<file path="src/rtl/powlib_bus_fifo_pkg.sv">
// Shared helpers for the powlib bus FIFO slice.
// Holds the pointer/counter width function used by the FIFO and its storage.
package powlib_bus_fifo_pkg;

  function automatic int powlib_clogb2(input int v);
    int r;
    r = 0;
    while ((1 << r) < v) r++;
    return r;
  endfunction

endpackage

</file>
<file path="src/rtl/powlib_bus_fifo_dpram.sv">
// Storage array for the bus FIFO.
// Registered write port, asynchronous read port.
module powlib_bus_fifo_dpram
  import powlib_bus_fifo_pkg::*;
#(
  parameter int W = 64,
  parameter int D = 8,
  localparam int AW = powlib_clogb2(D)
) (
  input  logic          clk,
  input  logic [AW-1:0] wridx,
  input  logic [W-1:0]  wrdata,
  input  logic          wrvld,
  input  logic [AW-1:0] rdidx,
  output logic [W-1:0]  rddata
);

  logic [W-1:0] mem_q [D];

  always_ff @(posedge clk) begin
    if (wrvld) mem_q[wridx] <= wrdata;
  end

  assign rddata = mem_q[rdidx];

endmodule

</file>
<file path="src/rtl/powlib_bus_fifo.sv">
// First-word-fall-through FIFO carrying {addr, data} with valid/ready
// on both sides and a programmable nearly-full flag.
module powlib_bus_fifo
  import powlib_bus_fifo_pkg::*;
#(
  parameter string ID   = "BUSFIFO",
  parameter int    EDBG = 0,
  parameter int    D    = 8,
  parameter int    NFS  = 0,
  parameter int    B_AW = 32,
  parameter int    B_DW = 32
) (
  input  logic            clk,
  input  logic            rst,
  input  logic [B_AW-1:0] wraddr,
  input  logic [B_DW-1:0] wrdata,
  input  logic            wrvld,
  output logic            wrrdy,
  output logic            wrnf,
  output logic [B_AW-1:0] rdaddr,
  output logic [B_DW-1:0] rddata,
  output logic            rdvld,
  input  logic            rdrdy
);

  localparam int W  = B_AW + B_DW;
  localparam int PW = powlib_clogb2(D);
  localparam int CW = powlib_clogb2(D + 1);

  logic [PW-1:0] wrptr_q, wrptr_d;
  logic [PW-1:0] rdptr_q, rdptr_d;
  logic [CW-1:0] cnt_q, cnt_d;
  logic          push, pop;
  logic [W-1:0]  rdent;

  // Flags come only from cnt_q, so no input reaches an output.
  assign wrrdy = (cnt_q != CW'(D));
  assign rdvld = (cnt_q != '0);
  assign wrnf  = (int'(cnt_q) >= D - NFS);

  assign push = wrvld && wrrdy;
  assign pop  = rdvld && rdrdy;

  always_comb begin
    wrptr_d = wrptr_q;
    rdptr_d = rdptr_q;
    cnt_d   = cnt_q;
    if (push) wrptr_d = wrptr_q + 1'b1;
    if (pop)  rdptr_d = rdptr_q + 1'b1;
    case ({push, pop})
      2'b10:   cnt_d = cnt_q + 1'b1;
      2'b01:   cnt_d = cnt_q - 1'b1;
      default: cnt_d = cnt_q;
    endcase
  end

  always_ff @(posedge clk or posedge rst) begin
    if (rst) begin
      wrptr_q <= '0;
      rdptr_q <= '0;
      cnt_q   <= '0;
    end else begin
      wrptr_q <= wrptr_d;
      rdptr_q <= rdptr_d;
      cnt_q   <= cnt_d;
    end
  end

  powlib_bus_fifo_dpram #(
    .W (W),
    .D (D)
  ) u_ram (
    .clk    (clk),
    .wridx  (wrptr_q),
    .wrdata ({wraddr, wrdata}),
    .wrvld  (push),
    .rdidx  (rdptr_q),
    .rddata (rdent)
  );

  assign rdaddr = rdent[W-1:B_DW];
  assign rddata = rdent[B_DW-1:0];

  if (EDBG != 0) begin : g_dbg
    // Debug trace of writes lost against a full FIFO.
    assert property (@(posedge clk) disable iff (rst) !(wrvld && !wrrdy))
      else $info("%s: dropped write addr=%h data=%h", ID, wraddr, wrdata);
  end

endmodule

</file>
<file path="config.mk">
export PLATFORM = ihp-sg13g2
export DESIGN_NAME = powlib_bus_fifo
export DESIGN_NICKNAME = d
export VERILOG_FILES = /design/src/rtl/powlib_bus_fifo_pkg.sv /design/src/rtl/powlib_bus_fifo_dpram.sv /design/src/rtl/powlib_bus_fifo.sv
export SDC_FILE = /design/constraint.sdc
export NUM_CORES = 1
export LEC_CHECK = 0
export BUFFER_PORTS_ARGS = -buffer_cell sg13g2_buf_2
export CAP_MARGIN = 20
export CORE_ASPECT_RATIO = 1.75
export CORE_MARGIN = 20
export CORE_UTILIZATION = 65
export DETAILED_ROUTE_END_ITERATION = 10
export GPL_ROUTABILITY_DRIVEN = 0
export PLACE_DENSITY_LB_ADDON = 0.3
export RECOVER_POWER = 50
export SLEW_MARGIN = 20
export SYNTH_ARGS = -nofsm -noshare
export SYNTH_HDL_FRONTEND = slang
export SYNTH_HIERARCHICAL = 1
export SYNTH_SLANG_ARGS = --single-unit
</file>
<file path="constraint.sdc">
create_clock -name clk -period 2.61 [get_ports clk]
set_clock_uncertainty 0.15 [all_clocks]
set_input_delay 0.3915 -clock clk [delete_from_list [all_inputs] [get_ports clk]]
set_output_delay 0.3915 -clock clk [all_outputs]
set_load 0.005 [all_outputs]
</file>
Yosys cells after proc, flatten, opt, wreduce, memory -nomap -nowiden. Memory sizes are Yosys's and may differ from the RTL's. Cells that the tools add are included.

Word-level logic and storage cells: 19. Memory bits (read-only): 0. Latch bits: 0. Bits in writable memories: 512. Bits in registers: 10. Output and inout bits: 67. Memories: 1.

Add/subtract/negate cells: 4. $lt $le $gt $ge: 1. Equal/unequal tests: 3. Divide/modulo/power cells: 0. Bitwise gates (word level): 0. Shift-type cells: 0. Multipliers: 0. Muxes and demuxes: 3. Reductions and logical operators: 4.

Memory list: u_ram.mem_q (words 8, bits a word 64, read ports 1, clocked after memory_dff 0, wr ports 1, RTL line powlib_bus_fifo_dpram.sv:18) `logic [W-1:0] mem_q [D];`.

Operator list (count): $pmux W4 S2 (1); $add A3 B1 Y3 const B (2); $add A4 B1 Y4 const B (1); $ge A4 B4 Y1 const B (1); $ne A4 B4 Y1 const B (1); $reduce_bool A4 Y1 (1); $sub A4 B1 Y4 const B (1); $eq A2 B1 Y1 const B (1); $eq A2 B2 Y1 const B (1); $logic_and A1 B1 Y1 (2); $mux W1 (2); $reduce_bool A2 Y1 (1).

Logic depth before layout (Yosys ltp). Gate-level depths: netlist of the first run.

Depth after elaboration: 4. Depth in mapped cells: 7.

Hierarchy. The synthesis of the first run kept the hierarchy.

Modules (own cells, without submodules): powlib_bus_fifo_dpram (sequential area each 25082.3 um2, cells an instance 1388, instances 1, area each 43632.7 um2); powlib_bus_fifo (sequential area each 489.9 um2, cells an instance 65, instances 1, area each 1070.5 um2).

Worst setup path after synthesis of the first run. OpenSTA, ideal clock, no wires.

Kind: in2reg. Start point: input port wrvld. End point: memory u_ram.mem_q[0][0]. Slack: 1.144 ns. Required time: 2.342 ns. Arrival: 1.199 ns. Cell stages on the path: 7. Path buffers: 2. Cell sequence: inv_1 a21oi_1 nand2b_2 nand2b_2 buf_16 buf_16 mux2_1.

Word-level cells in the longest chain between the ends: 3.

RTL lines: from (decl) (RTL line powlib_bus_fifo.sv:17) `input logic wrvld,`; $logic_and A1 B1 Y1 (RTL line powlib_bus_fifo.sv:41) `assign push = wrvld && wrrdy;`; named net push (RTL line powlib_bus_fifo.sv:33) `logic push, pop;`; $mux W1 (RTL line powlib_bus_fifo_dpram.sv:21) `if (wrvld) mem_q[wridx] <= wrdata;`; $mux W1 (not written as such) (RTL line powlib_bus_fifo_dpram.sv:21); to (decl) (RTL line powlib_bus_fifo_dpram.sv:18).

The timed path passes the listed nets, and every way through them passes these cells.

Worst setup path after layout of the first run.
Start point: register rdptr_q[2]. End point: output port rdaddr[12].

Word-level cells in the longest chain between the ends: 1.

RTL lines: from (decl) (RTL line powlib_bus_fifo.sv:31) `logic [PW-1:0] rdptr_q, rdptr_d;`; from (signal assigned) (RTL line powlib_bus_fifo.sv:64) `rdptr_q <= rdptr_d;`; $mem_v2 Z8 W64; to (decl) (RTL line powlib_bus_fifo.sv:20) `output logic [B_AW-1:0] rdaddr,`.

Every way passes these cells.

==> qor.yml, run 1 <==
outcome:
  outcome: "finished, violations left"
  violations: "fanout limit"
synth:
  synth_top_area_share_pct: 57.2
  synthesis.area_um2: 44700
  synth_most_common_cell: "mux2_1"
  ys_top_cells_by_area: "dfrbpq_1, mux2_1, mux4_1"
  synthDistinctLibCells: 31
  ys.warnings.count: 4
  yosys.area.top_type: "dfrbpq_1"
  yosysSeqAreaShare_pct: 57.2
  syn-mean-instance-area_um2: 30.8
  yosys-top-cells-count: "mux2_1, dfrbpq_1, mux4_1"
  syn_inst: 1453
  synth-seq-cells: 522
  ys.flop_type: "dfrbpq_1"
cells_and_area:
  drive_above_1_share_pct: 11.8
  final-seq-area_um2: 25600
  fin_cells: 2198
  nFillCells: 2383
  synthToLayoutAreaGrowth_pct: 16.8
  multi_input_area_um2: 15900
  fin_nets: 2253
  n_antenna_cell: 0
setup_path:
  path_max_fanout: 8
  worst_ep_arrival_time_ns: 1.72
  reg2reg_from: "cnt_q[2]"
  path_common_cell: "buf_8"
  cpMaxStageDelayCell: "dfrbpq_1"
  reg2reg_slack_ns: 0.35
  critPathRequiredTime_ns: 2.07
  worst-path-buf-inv: 4
  critPathLaunchType: "flip-flop"
  cp-end-kind: "output port"
  cp_cell_sequence: "buf_8 -> buf_8 -> buf_1 -> mux4_1 -> mux2_1 -> buf_2"
  critPathTopFamily: "buffers and inverters"
  reg2reg_to: "u_ram/mem_q[4][48]"
  cpPeakStageDelay_ns: 0.35
  path_class: "reg2out"
  reg2reg_depth: 7
  startpoint: "rdptr_q[2]"
floorplan:
  taps: 0
  rows: 91
  initial_core_util_pct: 65.7
  die_w_um: 238
  core_area_um2: 68000
  fp.dieArea_um2: 92200
  fp.dieH_um: 387
  io-pin-count: 135
clock_network:
  post_cts_resized: 0
  cts_buffers: 83
  path_clk_slew_ns: 0.02
  clk_path_buf_depth: 3
  cts_max_level: 4
  hold_buffers: 0
  clkSinkCount: 522
  cts_setup_buffers: 0
  worstSkewPairLatency_ns: 0.32
  ctsRootBufferMaster: "buf_16"
  cts_tree: "built"
power_and_ir_drop:
  p_per_area_nw_per_um2: 681
  vdd_ir_drop_max_mv: 13.9
  power.total_w: 0.0356
  leakage_nw: 1440
sta:
  slew_headroom_pct: 81.7
  fmax_mhz: 441
  rsz0062_at_grt: "no"
  fin_crit_ns: 2.27
  setup_viol: 0
  drv_fanout: 1
  setup_tns_ns: 0
  tightest_slew_ns: 0.460
  finalHoldViolCount: 0
  holdWs_ns: 0.158
  slew_viol_final: 0
  finalCritPeriodShare_pct: 86.8
grt:
  grt_pass1_wl_um: 114000
  track_usage_pct: 10.6
  grt_max_degree: 17
  grt_pass1_vias: 15000
  grt_overflow: 0
  antenna_found_initial: 0
detailed_routing:
  drc: 0
  wl_per_cell_um: 33.6
  drtIter0Drc: 539
  routed_wl_um: 73800
  dr.pass1.iters: 4
  drtAntennaViolNets: 0
  viasPerCell: 5.95
  vias: 13100
hold_path:
  worstHoldStart: "rdrdy"
  whs_endpoint: "rdptr_q[0]"
  min_path_type: "in2reg"
  holdPathStages: 3
placement:
  dp_hpwl_um: 53800
  io_buffers: 134
  place_inst: 2100
run:
  cap_violations: 0
==> power breakdown <==
| group | switching, W | internal [W] | total, W |
|---|---|---|---|
| Combinational | 0.00350 | 0.00628 | 0.00979 |
| Sequential | 0.00151 | 0.0163 | 0.0179 |
| Clock | 0.00248 | 0.00544 | 0.00793 |
| Total | 0.00750 | 0.0281 | 0.0356 |
==> per-layer routing <==
layer	up-vias	wire length, um	GRT usage [%]
Metal1	6897	-	-
Metal2	6091	43300	28.4
Metal3	99	29900	15.5
Metal4	0	623	0.0473
Metal5	-	0	0
==> worst max-delay path by stage <==
stage | to | slack [ns] | cells past startpoint
after CTS | rdaddr[12] | 0.30 | 6
after global placement | u_ram/mem_q[4][29] | 0.58 | 7
after detailed placement | u_ram/mem_q[2][27] | 0.51 | 8
after floorplan | u_ram/mem_q[0][0] | 1.14 | 7
final | rdaddr[12] | 0.34 | 6
after global routing | u_ram/mem_q[4][48] | 0.13 | 7
==> registers in the layout, indices dropped and copies added, names as in the netlist <==
register / flops
wrptr_q: 3
rdptr_q: 3
u_ram/mem_q: 512
cnt_q: 4
==> placed cells by master, fill, tap and decap left out, types with 4 or more instances in the layout <==
cell        n
nand3_1     4
buf_16     98
buf_4       4
a21oi_1     4
mux2_1    572
mux4_1    128
mux2_2      4
xnor2_1     4
nor2b_1     5
nand2b_1    7
dfrbpq_1  522
buf_2     150
nor2_1      7
buf_1     140
tiehi     512
nand2_1     8
==> area by class of cell <==
cell class	count	share of cell area, %
sequential	522	49.0
multi-input combinational	766	30.5
clock buffer	98	8.52
tie	512	7.12
timing repair buffer	297	4.80
inverter	3	0.0313
==> worst reg2reg max path, stage delays in order (launching register included) <==
cell and delay (ns):
dfrbpq_1 0.25, nor3_1 0.11, a21oi_1 0.23, nand2b_1 0.19, nor2_1 0.40, buf_1 0.30, buf_1 0.27, mux2_1 0.23
==> through the flow <==
| stage | util (%) | instance area, um2 | setup WS, ns |
|---|---|---|---|
| floorplan | - | 48400 | 1.14 |
| finish | 76.7 | 52200 | 0.345 |
| global placement | 70.4 | 47900 | 0.578 |
| CTS | 76.9 | 52300 | 0.303 |
| detailed placement | 70.4 | 47900 | 0.513 |
| global route | 76.7 | 52200 | 0.129 |
==> cell families after synthesis <==
logic type      after synthesis  synth area share, %
flops                       522                 57.2
mux                         704                 34.3
simple gates                 44                0.958
compound gates               11                0.264
buf+inv                     164                 7.03
other cells                   1               0.0162
xor+xnor                      7                0.227
Note: power is estimated with default switching activity, not from simulation.
==> inputs of run 2 (changes only) <==
Settings changed: ABC_AREA set to 1, CORE_UTILIZATION 65 to 66.
==> qor.yml, run 2 <==
setup_path:
  cpMaxStageDelayCell: "dfrbpq_1"
  critPathLaunchType: "flip-flop"
  cpPeakStageDelay_ns: 0.35  # about the same
  critPathTopFamily: "buffers and inverters"
  path_max_fanout: 8  # unchanged
  reg2reg_to: "u_ram/mem_q[2][38]"
  critPathRequiredTime_ns: 2.07  # about the same
  path_common_cell: "nand2_1"
  cp.depth: 11  # +5
  endpoint: "rdaddr[11]"
  reg2reg_slack_ns: 0.35  # about the same
  cp_cell_sequence: "buf_2 -> buf_1 -> buf_1 -> buf_1 -> nor2_1 -> nor2b_1 -> nand2_1 -> nand2_1 -> nand2_1 -> nand2_1 -> buf_2"
  path_class: "reg2out"
  reg2reg_depth: 10  # +3
  reg2reg_from: "cnt_q[0]"
  cp-end-kind: "output port"
  startpoint: "rdptr_q[2]"
  worst_ep_arrival_time_ns: 1.86  # +0.14 ns
  worst-path-buf-inv: 5  # +1
synth:
  yosys-top-cells-count: "nand2_1, dfrbpq_1, o21ai_1"
  synth_most_common_cell: "nand2_1"
  syn_inst: 3361  # +130%
  synthDistinctLibCells: 25  # -19%
  synthesis.area_um2: 53200  # +19%
  yosys.area.top_type: "dfrbpq_1"
  syn-mean-instance-area_um2: 15.8  # -49%
  ys_top_cells_by_area: "dfrbpq_1, nand2_1, o21ai_1"
  yosysSeqAreaShare_pct: 48.1  # -9.1 points
  synth-seq-cells: 522  # unchanged
  synth_top_area_share_pct: 48.1  # -9.1 points
  ys.flop_type: "dfrbpq_1"
  ys.warnings.count: 4  # unchanged
detailed_routing:
  vias: 22900  # +75%
  routed_wl_um: 94700  # +28%
  viasPerCell: 5.43  # -8.9%
  routed-wl-metal4_um: 4690  # +650%
  drt-metal2-wl_um: 54400  # +26%
  drtIter0Drc: 1413  # +160%
  drc: 0  # unchanged
  drtAntennaViolNets: 0  # unchanged
  wl_metal3_um: 35500  # +19%
  wl_per_cell_um: 22.4  # -33%
  dr.pass1.iters: 4  # unchanged
floorplan:
  rows: 98  # +7.7%
  core_area_um2: 79300  # +17%
  initial_core_util_pct: 67.0  # +1.3 points
  fp.dieH_um: 415  # +7.4%
  die_w_um: 255  # +6.8%
  taps: 0  # unchanged
  io-pin-count: 135  # unchanged
  fp.dieArea_um2: 106000  # +15%
cells_and_area:
  multi_input_area_um2: 18800  # +18%
  n_antenna_cell: 0  # unchanged
  final-seq-area_um2: 25600  # unchanged
  layout_commonest_cell: "nand2_1"
  drive_above_1_share_pct: 11.9  # +0.040 points
  largest_reg_flops: 512  # unchanged
  nFillCells: 3803  # +60%
  fin_nets: 4276  # +90%
  synthToLayoutAreaGrowth_pct: 9.88
  regMostFlops: "u_ram/mem_q"
  largestRegisters: "u_ram/mem_q: 512 flops, cnt_q: 4 flops"
  final_cell_mix: "nand2_1, dfrbpq_1, tiehi"
power_and_ir_drop:
  leakage_nw: 1640  # +14%
  vdd_ir_drop_max_mv: 21.0  # +51%
  p_per_area_nw_per_um2: 613  # -10%
grt:
  antenna_found_initial: 0  # unchanged
  grt_overflow: 0  # unchanged
  grt_max_degree: 17  # unchanged
  track_usage_pct: 11.7  # +1.1 points
  grt_pass1_vias: 22000  # +47%
  grt_pass1_wl_um: 148000  # +30%
clock_network:
  hold_buffers: 0  # unchanged
  post_cts_resized: 0  # unchanged
  path_clk_slew_ns: 0.02  # about the same
  cts_tree: "built"
  worstSkewPairLatency_ns: 0.32  # about the same
  cts_setup_buffers: 0  # unchanged
  cts_buffers: 83  # unchanged
  cts_max_level: 4  # unchanged
  clk_path_buf_depth: 3  # unchanged
  ctsRootBufferMaster: "buf_16"
  clkSinkCount: 522  # unchanged
sta:
  drv_fanout: 1  # unchanged
  fmax_mhz: 416  # -5.8%
  tightest_slew_ns: 0.359  # -0.101 ns
  slew_viol_final: 0  # unchanged
  finalCritPeriodShare_pct: 92.1  # +5.3 points
  rsz0062_at_grt: "no"
  fin_ws_ns: 0.205  # -0.139 ns
  finalHoldViolCount: 0  # unchanged
  setup_tns_ns: 0  # unchanged
  setup_viol: 0  # unchanged
  fin_crit_ns: 2.40  # +0.139 ns
  slew_headroom_pct: 85.7  # +4.0 points
run:
  cap_violations: 0  # unchanged
placement:
  io_buffers: 134  # unchanged
  place_worst_setup_slack_ns: 0.561  # +0.0477 ns
  dp_hpwl_um: 70300  # +31%
outcome:
  outcome: "finished, violations left"
  violations: "fanout limit"
hold_path:
  min_path_type: "reg2reg"
## run 2: cell count changes after synthesis, sizes merged, moves of 127 or more
cell / previous run / this run
nand3: 4 / 131
a21oi: 4 / 131
mux2: 576 / 0
mux4: 128 / 0
inv: 3 / 395
nand2: 8 / 1169
nor2: 8 / 135
o21ai: 3 / 448
## run 2: worst min-delay path by stage
stage | startpoint | endpoint | cells past startpoint
6_report | u_ram/mem_q[0][55] | u_ram/mem_q[0][55] | 2
5_1_grt | rst | cnt_q[1] | 2
4_1_cts | wrvld | wrptr_q[0] | 3
3_5_place_dp | u_ram/mem_q[0][43] | u_ram/mem_q[0][43] | 2
3_3_place_gp | u_ram/mem_q[0][46] | u_ram/mem_q[0][46] | 2
2_1_floorplan | u_ram/mem_q[0][36] | u_ram/mem_q[0][36] | 2
## run 2: logic make-up after synthesis
| kind of cell | Yosys count | share of synthesized area [%] |
|---|---|---|
| buf+inv | 609 | 16.3 |
| flops | 522 | 48.1 |
| compound gates | 579 | 9.89 |
| simple gates | 1641 | 25.4 |
| other cells | 1 | 0.0137 |
| xor+xnor | 9 | 0.246 |
## run 2: cell type report
class | instances | area share [%]
Sequential cell | 522 | 43.8
Inverter | 395 | 3.71
Multi-Input combinational cell | 2229 | 32.2
Clock buffer | 98 | 7.61
Tie cell | 512 | 6.36
Timing Repair Buffer | 465 | 6.30
## run 2: power by group
part	total, W	switching, W	internal (W)
logic	0.0107	0.00636	0.00434
clock network	0.00796	0.00251	0.00544
registers	0.0171	0.00136	0.0158
total	0.0358	0.0102	0.0256
## run 2: metrics by stage
step	util (%)	area [um2]	hold WS [ns]	instances	power, W
floorplan	-	56900	0.115	3872	0.0263
global placement	68.2	54100	0.125	4123	0.0274
detailed placement	68.2	54100	0.129	4123	0.0278
CTS	73.8	58500	0.103	4221	0.0359
global route	73.7	58400	0.128	4221	0.0377
finish	73.7	58400	0.134	4221	0.0358
## run 2: worst reg2reg max path: stages (launching register included)
cell and delay (ns):
dfrbpq_1 0.23, nor2_1 0.08, nand3_1 0.06, nand2_1 0.14, inv_1 0.13, nor2b_1 0.20
nand2_1 0.36, buf_1 0.27, buf_1 0.22, buf_1 0.18, o21ai_1 0.12
## run 2: per-layer routing
metal | vias up | part of all wire, % | track usage [%]
Metal1 | 12000 | - | -
Metal2 | 10200 | 57 | 33.0
Metal3 | 728 | 38 | 15.5
Metal4 | 5 | 4.9 | 0.188
Metal5 | - | 0.025 | 0
==> inputs of run 3 (changes only) <==
Clock period 2.61 ns to 3 ns, I/O delays scaled along.
==> qor.yml, run 3 (synthesis gave the netlist of run 2 again) <==
setup_path:
  cpMaxStageDelayCell: "dfrbpq_1"
  reg2reg_slack_ns: 0.65  # +0.30 ns
  startpoint: "rdptr_q[2]"
  worst_ep_arrival_time_ns: 1.90  # +0.04 ns
  cp_cell_sequence: "buf_4 -> buf_1 -> buf_1 -> buf_1 -> buf_1 -> nor2_1 -> nor2b_1 -> nand2_1 -> nand2_1 -> nand2_1 -> nand2_1 -> buf_2"
  critPathRequiredTime_ns: 2.40  # +0.33 ns
  critPathLaunchType: "flip-flop"
  path_max_fanout: 8  # unchanged
  cp-end-kind: "output port"
  reg2reg_to: "u_ram/mem_q[6][13]"
  reg2reg_depth: 10  # unchanged
  cpPeakStageDelay_ns: 0.30  # -0.05 ns
  reg2reg_from: "cnt_q[0]"
  path_class: "reg2out"
clock_network:
  cts_buffers: 83  # unchanged
  clk_path_buf_depth: 3  # unchanged
  cts_tree: "built"
  post_cts_resized: 0  # unchanged
  worstSkewPairLatency_ns: 0.32  # about the same
  cts_max_level: 4  # unchanged
  ctsRootBufferMaster: "buf_16"
  clkSinkCount: 522  # unchanged
  path_clk_slew_ns: 0.02  # about the same
  cts_setup_buffers: 0  # unchanged
  hold_buffers: 0  # unchanged
floorplan:
  initial_core_util_pct: 67.0  # unchanged
  taps: 0  # unchanged
  io-pin-count: 135  # unchanged
  fp.dieH_um: 415  # unchanged
  die_w_um: 255  # unchanged
  core_area_um2: 79300  # unchanged
  fp.dieArea_um2: 106000  # unchanged
  rows: 98  # unchanged
hold_path:
  worstHoldStart: "u_ram/mem_q[6][49]"
  holdPathStages: 2  # unchanged
  min_path_type: "reg2reg"
  whs_endpoint: "u_ram/mem_q[6][49]"
detailed_routing:
  routed_wl_um: 94800  # about the same
  wl_metal3_um: 35500  # about the same
  vias: 22900  # -0.13%
  drc: 0  # unchanged
  wl_per_cell_um: 22.5  # +0.35%
  viasPerCell: 5.43  # +0.16%
  drt-metal2-wl_um: 53800  # -1.1%
  drtAntennaViolNets: 0  # unchanged
  routed-wl-metal4_um: 5350  # +14%
  dr.pass1.iters: 5  # +1
  drtIter0Drc: 1432  # +1.3%
cells_and_area:
  regMostFlops: "u_ram/mem_q"
  synthToLayoutAreaGrowth_pct: 9.65
  multi_input_area_um2: 18800  # about the same
  final_cell_mix: "nand2_1, dfrbpq_1, tiehi"
  layout_commonest_cell: "nand2_1"
  fin_nets: 4264  # -0.28%
  drive_above_1_share_pct: 11.8  # -0.11 points
  final-seq-area_um2: 25600  # unchanged
  largest_reg_flops: 512  # unchanged
  nFillCells: 3760  # -1.1%
  largestRegisters: "u_ram/mem_q: 512 flops, cnt_q: 4 flops"
  final_area_um2: 58300  # -0.21%
  n_antenna_cell: 0  # unchanged
sta:
  setup_tns_ns: 0  # unchanged
  rsz0062_at_grt: "no"
  slew_headroom_pct: 78.3  # -7.4 points
  drv_fanout: 1  # unchanged
  fin_crit_ns: 2.50
  tightest_slew_ns: 0.545  # +0.186 ns
  finalCritPeriodShare_pct: 83.4
  finalHoldViolCount: 0  # unchanged
  slew_viol_final: 0  # unchanged
  setup_viol: 0  # unchanged
  fmax_mhz: 400
power_and_ir_drop:
  switching_power_w: 0.00888  # -13%
  leakage_nw: 1650  # +0.56%
  pwr-share-comb_pct: 29.8  # about the same
  clkPwrFrac_pct: 22.3  # about the same
  seqPwrFrac_pct: 47.9  # about the same
  p_per_area_nw_per_um2: 533  # -13%
  vdd_ir_drop_max_mv: 14.4  # -31%
  p_int_w: 0.0222  # -13%
  p_sw_share_pct: 28.6  # about the same
grt:
  track_usage_pct: 11.7  # -0.037 points
  grt_pass1_wl_um: 147000  # -0.34%
  grt_pass1_vias: 21800  # -0.65%
  antenna_found_initial: 0  # unchanged
  grt_overflow: 0  # unchanged
  grt_max_degree: 17  # unchanged
placement:
  placed_area_um2: 53900  # -0.30%
  dp_hpwl_um: 70700  # +0.53%
  io_buffers: 134  # unchanged
outcome:
  outcome: "finished, violations left"
  violations: "fanout limit"
run:
  cap_violations: 0  # unchanged
[run 3: cell count changes in the layout (fill, tap and decap cells not counted), sizes merged]
cell	before	now
buf	563	551
[run 3: routing by layer]
| layer | GRT usage (%) | up-vias | part of all wire, % |
|---|---|---|---|
| Metal5 | 0 | - | 0.022 |
| Metal4 | 0.180 | 2 | 5.6 |
| Metal3 | 15.5 | 753 | 38 |
| Metal2 | 32.9 | 10100 | 57 |
| Metal1 | - | 12000 | - |
[run 3: layout make-up]
type,instances,share of cell area (%)
Tie cell,512,6.38
Clock buffer,98,7.63
Multi-Input combinational cell,2229,32.3
Timing Repair Buffer,453,6.09
Sequential cell,522,43.9
Inverter,395,3.72
[run 3: critical path: cells and delay by family (launching register included)]
family        cells  cell delay (ns)
simple gates      6             0.33
buf+inv           6             0.96
flops             1             0.30
[run 3: per-stage QoR]
step	total power, W	worst slack [ns]	hold slack [ns]	cells	util [%]
floorplan	0.0229	1.53	0.115	3872	-
global placement	0.0238	0.852	0.125	4111	68.0
detailed placement	0.0241	0.844	0.128	4111	68.0
CTS	0.0312	0.448	0.135	4209	73.6
global route	0.0328	0.268	0.145	4209	73.5
finish	0.0311	0.498	0.136	4209	73.5
[run 3: power groups by stage]
stage | combinational [W] | sequential [W] | clock, W
3_3_place_gp | 0.00893 | 0.0149 | 0
2_1_floorplan | 0.00829 | 0.0146 | 0
5_1_grt | 0.0105 | 0.0151 | 0.00720
3_5_place_dp | 0.00917 | 0.0149 | 0
4_1_cts | 0.00932 | 0.0149 | 0.00695
6_report | 0.00926 | 0.0149 | 0.00692
[run 3: worst max-delay path by stage]
stage | endpoint | slack (ns) | cells after the start
3_3_place_gp | u_ram/mem_q[6][13] | 0.85 | 9
4_1_cts | rdaddr[5] | 0.45 | 11
3_5_place_dp | rddata[6] | 0.84 | 12
5_1_grt | rddata[31] | 0.27 | 11
6_report | rddata[6] | 0.50 | 12
2_1_floorplan | u_ram/mem_q[6][0] | 1.53 | 9
